--- src/rtl/psum_accumulate.sv ---
// Accumulates num_acc signed partial-sum beats per output pixel, saturates to I+F bits with
// optional ReLU, and buffers results in a small valid/ready FIFO for writeback.
module psum_accumulate #(
  parameter int unsigned I_WIDTH   = 8,
  parameter int unsigned F_WIDTH   = 8,
  parameter int unsigned ACC_EXTRA = 4,
  parameter int unsigned N_ACC_MAX = 16,
  parameter int unsigned DEPTH     = 4,
  localparam int unsigned W        = I_WIDTH + F_WIDTH,
  localparam int unsigned ACC_W    = W + ACC_EXTRA,
  localparam int unsigned CNT_W    = $clog2(N_ACC_MAX + 1)
) (
  input  logic                clk_i,
  input  logic                psum_acc_rst_i,
  input  logic signed [W-1:0] in_data_i,
  input  logic                in_valid_i,
  output logic                in_ready_o,
  input  logic [CNT_W-1:0]    num_acc_i,
  input  logic                num_acc_ld_i,
  input  logic                relu_en_i,
  input  logic                abort_i,
  output logic [W-1:0]        out_data_o,
  output logic                out_valid_o,
  input  logic                out_ready_i,
  output logic                busy_o,
  output logic                sat_o
);

  localparam int unsigned AW = $clog2(DEPTH);
  localparam int unsigned CW = AW + 1;
  localparam logic signed [ACC_W-1:0] MaxV = {{(ACC_EXTRA + 1){1'b0}}, {(W - 1){1'b1}}};
  localparam logic signed [ACC_W-1:0] MinV = {{(ACC_EXTRA + 1){1'b1}}, {(W - 1){1'b0}}};

  typedef enum logic [0:0] {StIdle, StAcc} state_e;

  state_e                   r_state, w_state_d;
  logic signed [ACC_W-1:0]  r_acc;
  logic [CNT_W-1:0]         r_cnt;
  logic [CNT_W-1:0]         r_num_acc;
  logic                     r_sat;
  logic [W-1:0]             r_mem [DEPTH];
  logic [AW-1:0]            r_wr_ptr, r_rd_ptr;
  logic [CW-1:0]            r_count;

  logic [CNT_W-1:0]         w_eff_num;
  logic                     w_beat, w_last, w_push, w_pop, w_full, w_valid;
  logic signed [ACC_W-1:0]  w_sext, w_sum;
  logic                     w_sat_hi, w_sat_lo;
  logic [W-1:0]             w_res;

  function automatic logic [CNT_W-1:0] clamp_num(input logic [CNT_W-1:0] n);
    if (n == '0) return CNT_W'(1);
    else if (n > CNT_W'(N_ACC_MAX)) return CNT_W'(N_ACC_MAX);
    else return n;
  endfunction

  assign w_full     = (r_count == CW'(DEPTH));
  assign w_valid    = (r_count != '0);
  assign in_ready_o = ~w_full;
  assign w_beat     = in_valid_i & ~w_full & ~abort_i;
  assign w_pop      = w_valid & out_ready_i;

  // A load in the same cycle as the first beat governs that beat.
  assign w_eff_num = (r_state == StIdle && num_acc_ld_i) ? clamp_num(num_acc_i) : r_num_acc;
  assign w_sext    = ACC_W'(in_data_i);
  assign w_sum     = ((r_state == StAcc) ? r_acc : '0) + w_sext;
  assign w_last    = (r_state == StIdle) ? (w_eff_num == CNT_W'(1))
                                         : (r_cnt + CNT_W'(1) == r_num_acc);
  assign w_push    = w_beat & w_last;

  always_comb begin
    w_sat_hi = (w_sum > MaxV);
    w_sat_lo = (w_sum < MinV);
    if (w_sat_hi)      w_res = {1'b0, {(W - 1){1'b1}}};
    else if (w_sat_lo) w_res = {1'b1, {(W - 1){1'b0}}};
    else               w_res = w_sum[W-1:0];
    if (relu_en_i && w_res[W-1]) w_res = '0;
  end

  // FSM state register
  always_ff @(posedge clk_i) begin
    if (psum_acc_rst_i) r_state <= StIdle;
    else                r_state <= w_state_d;
  end

  // FSM next state
  always_comb begin
    w_state_d = r_state;
    unique case (r_state)
      StIdle: if (w_beat && !w_last) w_state_d = StAcc;
      StAcc: begin
        if (abort_i)                  w_state_d = StIdle;
        else if (w_beat && w_last)    w_state_d = StIdle;
      end
      default: w_state_d = StIdle;
    endcase
  end

  // FSM outputs
  always_comb begin
    busy_o = (r_state == StAcc);
  end

  always_ff @(posedge clk_i) begin
    if (psum_acc_rst_i) begin
      r_acc     <= '0;
      r_cnt     <= '0;
      r_num_acc <= CNT_W'(1);
      r_sat     <= 1'b0;
    end else begin
      if (r_state == StIdle && num_acc_ld_i) r_num_acc <= clamp_num(num_acc_i);
      if (abort_i) begin
        r_acc <= '0;
        r_cnt <= '0;
      end else if (w_beat) begin
        if (w_last) begin
          r_acc <= '0;
          r_cnt <= '0;
          if (w_sat_hi || w_sat_lo) r_sat <= 1'b1;
        end else begin
          r_acc <= w_sum;
          r_cnt <= r_cnt + CNT_W'(1);
        end
      end
    end
  end

  always_ff @(posedge clk_i) begin
    if (w_push) r_mem[r_wr_ptr] <= w_res;
  end

  always_ff @(posedge clk_i) begin
    if (psum_acc_rst_i) begin
      r_wr_ptr <= '0;
      r_rd_ptr <= '0;
      r_count  <= '0;
    end else begin
      if (w_push) r_wr_ptr <= r_wr_ptr + AW'(1);
      if (w_pop)  r_rd_ptr <= r_rd_ptr + AW'(1);
      if (w_push && !w_pop)      r_count <= r_count + CW'(1);
      else if (!w_push && w_pop) r_count <= r_count - CW'(1);
    end
  end

  assign out_valid_o = w_valid;
  assign out_data_o  = w_valid ? r_mem[r_rd_ptr] : '0;
  assign sat_o       = r_sat;

endmodule
--- config.mk ---
export PLATFORM = asap7
export DESIGN_NAME = psum_accumulate
export DESIGN_NICKNAME = d
export VERILOG_FILES = /design/src/rtl/psum_accumulate.sv
export SDC_FILE = /design/constraint.sdc
export NUM_CORES = 1
export LEC_CHECK = 0
export BUFFER_PORTS_ARGS = -buffer_cell BUFx3_ASAP7_75t_R
export CAP_MARGIN = 20
export CORE_UTILIZATION = 65
export CORNER = WC
export DETAILED_ROUTE_END_ITERATION = 8
export HOLD_SLACK_MARGIN = 12.0
export PLACE_DENSITY = 0.86
export SLEW_MARGIN = 20
export SYNTH_ARGS = -nofsm -noshare
export SYNTH_HDL_FRONTEND = slang
export SYNTH_SLANG_ARGS = --single-unit
--- constraint.sdc ---
# times in ps, capacitances in fF
create_clock -name clk_i -period 1590 [get_ports clk_i]
set_clock_uncertainty 10 [all_clocks]
set_input_delay 318 -clock clk_i [delete_from_list [all_inputs] [get_ports clk_i]]
set_output_delay 318 -clock clk_i [all_outputs]
set_load 10 [all_outputs]
==> results of run 1 <==
==> final cells by class <==
type | instances | area, um2
clock buffers | 11 | 1.152
clock inverters | 5 | 0.9477
fillers | 873 | 52.77
inverters | 109 | 4.768
multi-input cells | 631 | 70.95
flip-flops and latches | 105 | 30.68
well taps | 96 | 2.799
repair buffers | 59 | 5.307
==> synthesized netlist by cell type (6+ instances only) <==
master	number
AO21x1	47
OR2x2	19
AND3x1	19
AOI22x1	6
BUFx2	55
XNOR2x2	39
OR4x1	10
NAND2x1	59
NOR2x1	81
OAI21x1	13
AOI21x1	13
INVx1	109
AO221x1	32
OR3x1	32
XOR2x2	9
OA21x2	39
OA211x2	39
AO211x2	24
DFFHQNx1	105
OAI22x1	16
AO22x1	22
AND2x2	80
==> tightest hold or removal path: cells and delay by family, from the launching register on <==
family | cells | cell delay (ps)
flops | 1 | 78
compound gates | 1 | 40
buf+inv | 1 | 15
==> cell usage in the layout, fill, tap and decap left out, drive strengths merged, types with 3 or more instances in the layout <==
cell type,Yosys,layout
AO21,48,48
AND4,5,5
AND3,20,20
OA211,39,39
OA21,39,39
AO22,22,22
XOR2,9,9
AND2,80,80
NOR2,81,81
AOI221,3,3
BUF,64,70
OR2,19,19
AO221,32,32
NAND2,59,59
AOI21,13,13
OAI21,13,13
AOI22,6,6
AOI211,5,5
INV,109,112
NOR3,3,3
DFFHQN,105,105
OR4,10,10
AO211,24,24
OAI22,16,16
OR3,32,32
XNOR2,39,39
==> layer usage <==
metal	vias up	track usage
M1	3123	-
M2	4214	0.2586
M3	434	0.2287
M4	42	0.01949
M5	0	0.02464
M6	0	0
M7	-	0
==> registers in the layout, summed over array words and instances (netlist names), named ones only <==
| register | count |
|---|---|
| r_count | 3 |
| r_rd_ptr | 2 |
| r_mem | 64 |
| sat_o | 1 |
| r_acc | 20 |
| r_num_acc | 5 |
| busy_o | 1 |
| r_cnt | 5 |
| r_wr_ptr | 2 |
==> stage by stage <==
stage | area [um2] | util | total power (uW)
finish | 116.6 | 0.6884 | 206.9
floorplan | 111.5 | - | 162.9
detailed placement | 113.9 | 0.6724 | 175.7
CTS | 116.0 | 0.6848 | 207.2
global placement | 113.9 | 0.6724 | 174.9
global route | 116.6 | 0.6884 | 213.1
==> power groups by stage <==
stage | logic (uW) | registers, uW | clock network [uW]
3_5_place_dp | 88.0 | 87.7 | 0
6_report | 88.0 | 84.8 | 34.0
4_1_cts | 88.2 | 84.8 | 34.2
2_1_floorplan | 77.7 | 85.2 | 0
3_3_place_gp | 87.4 | 87.5 | 0
5_1_grt | 91.6 | 85.5 | 36.1
==> cells by family (layout without fill, tap and decap cells) <==
| kind of cell | Yosys count | after routing |
|---|---|---|
| AOI/OAI and AO/OA | 265 | 265 |
| xor gates and xnor gates | 48 | 48 |
| and+or+nand+nor | 315 | 315 |
| adders and majority gates | 3 | 3 |
| DFF | 105 | 105 |
| buffers and inverters | 173 | 184 |
==> how the worst max path moves through the flow <==
stage,start,end,slack [ps],depth (start not counted)
floorplan,busy_o,r_mem[2][0],627,19
global placement,in_data_i[0],r_mem[3][6],461,14
detailed placement,in_data_i[0],r_mem[3][6],452,14
CTS,busy_o,r_mem[0][7],529,14
global route,busy_o,r_mem[1][7],552,13
finish,busy_o,r_mem[1][8],586,10
==> key figures, run 1 <==
Yosys
  • Post-Syn Area per Cell: 0.1226 um2
  • Seq cells post-synth: around 110
  • Xor and xnor area share after synthesis: 0.06906
  • Sequential share of the synthesized area: 0.2747
  • Synth unique cells: 40
  • Post-synthesis async set-or-reset flop share: 0
  • Gate Count Post-Synth: roughly 900
  • Syn_nets: 938
  • Compound-gate portion of the synthesized area: 0.3095
  • Mapped Area: 111.5 um2
  • Cell taking the most area after synthesis: DFFHQNx1
  • Synth Warn #: 1
  • Yosys top cell area share: 0.2747
  • Simple-Gate Fraction of Synth Area: 0.2536
  • Ranking of synthesized cells by area: DFFHQNx1 (27%), NOR2x1 (6.4%), AND2x2 (6.3%)
  • Synth Flop Type: DFFHQNx1
  • Main combinational cell family by area after synthesis: compound AO/OA/AOI/OAI gates
  • Adder-cell share of the synthesized area: 0.004186

Drt
  • DR WL M4: ~200 um
  • Drt total wl: slightly above 2000 um
  • Routed Antenna Nets: 0
  • Number of DRC markers in iteration 0: about 180
  • Wire length per cell: 2.007 um
  • Drt via density: just under 8
  • DR pass1 iterations: 4
  • DR DRC count: 0
  • Top sig layer: M5
  • WL M3: 1026 um
  • Via count: 7813
  • Routed M2 length: 776 um

Timing
  • Max_slew headroom: 0.2794
  • Hold Fails Final Rpt: 0
  • Fmax: approximately 1000 MHz
  • Fin crit period: 1004 ps
  • Max Slew Vio Count: 0
  • Final WS setup: 585.6 ps
  • Sum Neg Setup Slack: 0 ps
  • Final worst path period share: 0.6317
  • Final setup viols: 0
  • RSZ-0062 raised after global routing: no
  • Hold Slack: between 90 and 100 ps
  • Worst-Margin Slew: 230.6 ps

Pwr
  • Switching pwr: 77.01 uW
  • Pleak: 1.468 uW
  • Pwr dens: 1774 mW/mm2
  • Comb pwr share: 0.426
  • Sw Ratio: 0.3723
  • Internal power: 128.4 uW
  • Maximum VDD drop: 0.7054 mV
  • Flop pwr share: 0.410
  • Clock network power share: 0.165

Setup path
  • Delay-heaviest family, CP: simple AND/OR/NAND/NOR gates
  • Worst EP arrival: 1072 ps
  • CP Cell Sequence: INVx1 -> AND2x2 -> AO32x1 -> AOI211x1 -> OAI21x1 -> AOI221x1 -> XOR2x2 -> OR5x1 -> AND3x2 -> AO221x1
  • Reg2reg setup slack: 586 ps
  • Crit start category: flop
  • Critical path's slowest cell: DFFHQNx3
  • CP Capture Type: flop
  • Reg2reg path depth: 10
  • Critical path class: reg -> reg
  • Worst Path Required: 1657 ps
  • Worst r2r src: busy_o
  • RR Endpoint: r_mem[1][8]
  • Crit-path max FO: 37
  • CP peak stage delay: 192 ps
  • Worst Path Buf+Inv: 1

Global routing
  • Total Routing Usage GR: 0.1101
  • Largest net degree at the start of global routing: 46
  • First-pass GRT wire length: 3295 um
  • Vias in the first global route: 6981
  • Total grt overflow: 0

Placed design
  • PortBufs: 47
  • Place WS: 452.1 ps
  • DP Wirelength: 1444 um
  • Placer Congestion: roughly 0.55
  • Placed cells: between 900 and 1000

Die
  • Initial Utilization: 0.6581
  • Width of the die: approximately 15 um
  • Row cnt: 48
  • Ports: 48
  • Die height: 15.10 um
  • Full die area: between 200 and 250 um2
  • Core area: 169.4 um2

Layout
  • Nets@finish: ~940
  • Layout area overhead: 4.604%
  • Share of cells above drive strength 1: 0.3641
  • Antenna cells: 0
  • Post-Layout Cell Count: 1016

CTS
  • Clk buf depth: 2
  • Number of hold buffers added after cts: 0
  • CTS tree: built
  • Post-CTS sizing: 0
  • CTS root buf: BUFx4
  • Postcts setup bufs: 0
  • Clk Latency, worst-skew pair: 100 ps
  • H-tree levels: 3
  • Clock Pin Slew Worst Setup and Hold Paths: approximately 47 ps
  • Num CTS Buffers: 9
  • CTS sink cnt: about 110

Flow run
  • Max cap viols: 0

Outcome
  • Status: completed

Worst hold path
  • Min-Delay Endpoint: r_mem[3][7]
  • Min-delay src: r_mem[3][7]
  • Hold Path Class: reg -> reg
  • Worst Hold Depth: 2
No activity file was read; power rests on OpenSTA's default activity.
==> run 2, diff against run 1 <==
Settings changed: ABC_AREA set to 1, CORE_UTILIZATION 65 to 62, PLACE_DENSITY 0.86 to 0.83.
Clock period 1590 ps to 1010 ps, I/O delays scaled along.
==> run 2 against run 1 <==
  * Wire length down 14%
  * Register-to-register slack got worse by 440 ps
  * Via count fell by 16%
  * Largest power group is now sequential cells
  * Critical endpoint is now r_mem[0][6]
  * Hold slack worse by 29 ps
==> key figures, run 2 <==
Setup path
  • CP Capture Type: flop
  • Worst Path Required: 1073 ps
  • Reg2reg setup slack: roughly 150 ps
  • Crit-path max FO: 32
  • Worst EP arrival: 925 ps
  • Critical path class: reg -> reg
  • Reg2reg path depth: 12
  • Crit start category: flop
  • RR Endpoint: r_mem[0][6]
  • Worst r2r src: busy_o

Drt
  • DR WL M4: 126 um
  • Number of DRC markers in iteration 0: 69
  • WL M3: 941 um
  • Wire length per cell: 1.859 um
  • Routed Antenna Nets: 0
  • DR DRC count: 0
  • Routed M2 length: 659 um
  • Drt total wl: 1759 um
  • Drt via density: about 6.9
  • DR pass1 iterations: 4
  • Via count: 6541

Pwr
  • Pwr Total: roughly 300 uW
  • Maximum VDD drop: 0.9433 mV
  • Pleak: 1.246 uW
  • Pwr dens: 2853 mW/mm2

Timing
  • Fin crit period: 862.4 ps
  • Sum Neg Setup Slack: 0 ps
  • Fmax: roughly 1200 MHz
  • RSZ-0062 raised after global routing: no
  • Final worst path period share: 0.8539
  • Hold Slack: 66.97 ps
  • Hold Fails Final Rpt: 0
  • Max_slew headroom: 0.2271
  • Final setup viols: 0
  • Max Slew Vio Count: 0
  • Worst-Margin Slew: 247.3 ps

Layout
  • Largest regs: r_mem: 64 flops, r_acc: 20 flops
  • Register with the most flip-flops: r_mem
  • Most frequent cells in the layout: AOI21x1 (144), DFFHQNx1 (104), INVx1 (103)
  • Max reg flops: 64
  • Sequential Area: 30.63 um2
  • Area of the multi-input gates: 60.04 um2
  • Layout area overhead: 5.589%
  • Antenna cells: 0
  • Fill count: 825
  • Commonest non-fill, non-tap cell in the layout: AOI21x1
  • Utilization after layout: 0.6697
  • Nets@finish: 879
  • Share of cells above drive strength 1: 0.2143

Yosys
  • Cell taking the most area after synthesis: DFFHQNx1
  • Gate Count Post-Synth: 821
  • Mapped Area: 99.12 um2
  • Seq cells post-synth: 105
  • Synth Flop Type: DFFHQNx1
  • Most common cell in the netlist: AOI21x1
  • Syn_nets: 850
  • Most frequent cells after synthesis: AOI21x1 (144), DFFHQNx1 (105), INVx1 (103)
  • Post-synthesis async set-or-reset flop share: 0
  • Synth unique cells: 34
  • Sequential share of the synthesized area: 0.3089
  • Yosys top cell area share: 0.3089
  • Post-Syn Area per Cell: roughly 0.12 um2
  • Ranking of synthesized cells by area: DFFHQNx1 (31%), AOI21x1 (17%), AO21x1 (8.7%)
  • Synth Warn #: 1

CTS
  • Num CTS Buffers: 9
  • Clk buf depth: 2
  • CTS tree: built
  • CTS root buf: BUFx4
  • Post-CTS sizing: 0
  • H-tree levels: 3
  • CTS sink cnt: ~110
  • Postcts setup bufs: 0
  • Number of hold buffers added after cts: 0
  • Clk Latency, worst-skew pair: 99 ps
  • Clock Pin Slew Worst Setup and Hold Paths: 45 ps

Placed design
  • DP Wirelength: 1315 um
  • PortBufs: 47
  • Placer Congestion: 0.5252

Global routing
  • First-pass GRT wire length: 2932 um
  • Total Routing Usage GR: 0.1053
  • Vias in the first global route: 6435
  • Largest net degree at the start of global routing: 33
  • Total grt overflow: 0

Outcome
  • Status: completed

Die
  • Core area: roughly 160 um2
  • Row cnt: 46
  • Die height: between 10 and 15 um
  • Ports: 48
  • Initial Utilization: 0.6343
  • Width of the die: 14.64 um
  • Full die area: 214.4 um2

Worst hold path
  • Min-delay src: r_mem[0][15]
  • Worst Hold Depth: 1
  • Min-Delay Endpoint: r_mem[0][15]
  • Hold Path Class: reg -> reg

Flow run
  • Max cap viols: 0
run 2: cell families (layout without fill, tap and decap cells):
kind of cell	after synthesis	after routing	share of synthesized area
xor+xnor	42	42	0.06811
flops	105	105	0.3089
simple gates	237	237	0.2246
buf+inv	147	180	0.08532
compound gates	289	289	0.3110
fa+ha+maj	1	1	0.002059
run 2: how the worst max path moves through the flow:
stage,cells past startpoint,slack (ps),endpoint,startpoint
5_1_grt,13,117,r_mem[1][10],busy_o
3_5_place_dp,18,143,r_mem[2][3],in_data_i[0]
3_3_place_gp,18,152,r_mem[3][2],in_data_i[0]
2_1_floorplan,17,255,r_mem[0][10],in_data_i[0]
4_1_cts,14,158,r_mem[2][3],busy_o
6_report,12,148,r_mem[0][6],busy_o
run 2: through the flow:
stage                     cells  setup WS (ps)  instance area [um2]
final                       946          147.6                104.7
after global routing        946          116.7                104.7
after CTS                   946          158.4                104.7
after detailed placement    931          143.5                103.1
after global placement      931          151.9                103.1
after floorplan             821          254.8                99.11
run 2: layer usage:
layer | track usage | vias up | part of all wire
M4 | 0.02252 | 40 | 0.072
M6 | 0 | 0 | 0
M7 | 0 | - | 0
M5 | 0.02289 | 0 | 0.018
M1 | - | 2694 | -
M2 | 0.2283 | 3550 | 0.37
M3 | 0.2331 | 257 | 0.53
run 2: cell type report:
cell class | instances | share of cell area
clock buffers | 14 | 0.01435
clock inverters | 1 | 0.0009752
inverters | 108 | 0.04597
multi-input cells | 569 | 0.5737
flip-flops and latches | 105 | 0.2927
well taps | 92 | 0.02563
repair buffers | 57 | 0.04667
run 2: worst max-delay path, cell delays in order, from the launching register on:
cell	delay, ps
DFFHQNx2	176
BUFx3	89
NAND2x2	44
NOR2x1	36
AO22x1	51
OR3x1	44
OR4x1	59
OAI21x1	38
NAND2x1	56
NOR2x1	44
AND2x4	94
NOR2x1	48
AOI21x1	27
run 2: power breakdown:
| part | leakage, uW | switching, uW | total, uW | internal (uW) |
|---|---|---|---|---|
| logic | 0.924 | 74.3 | 120 | 44.8 |
| clock network | 0.0265 | 30.3 | 50.9 | 20.7 |
| registers | 0.295 | 7.80 | 128 | 119 |
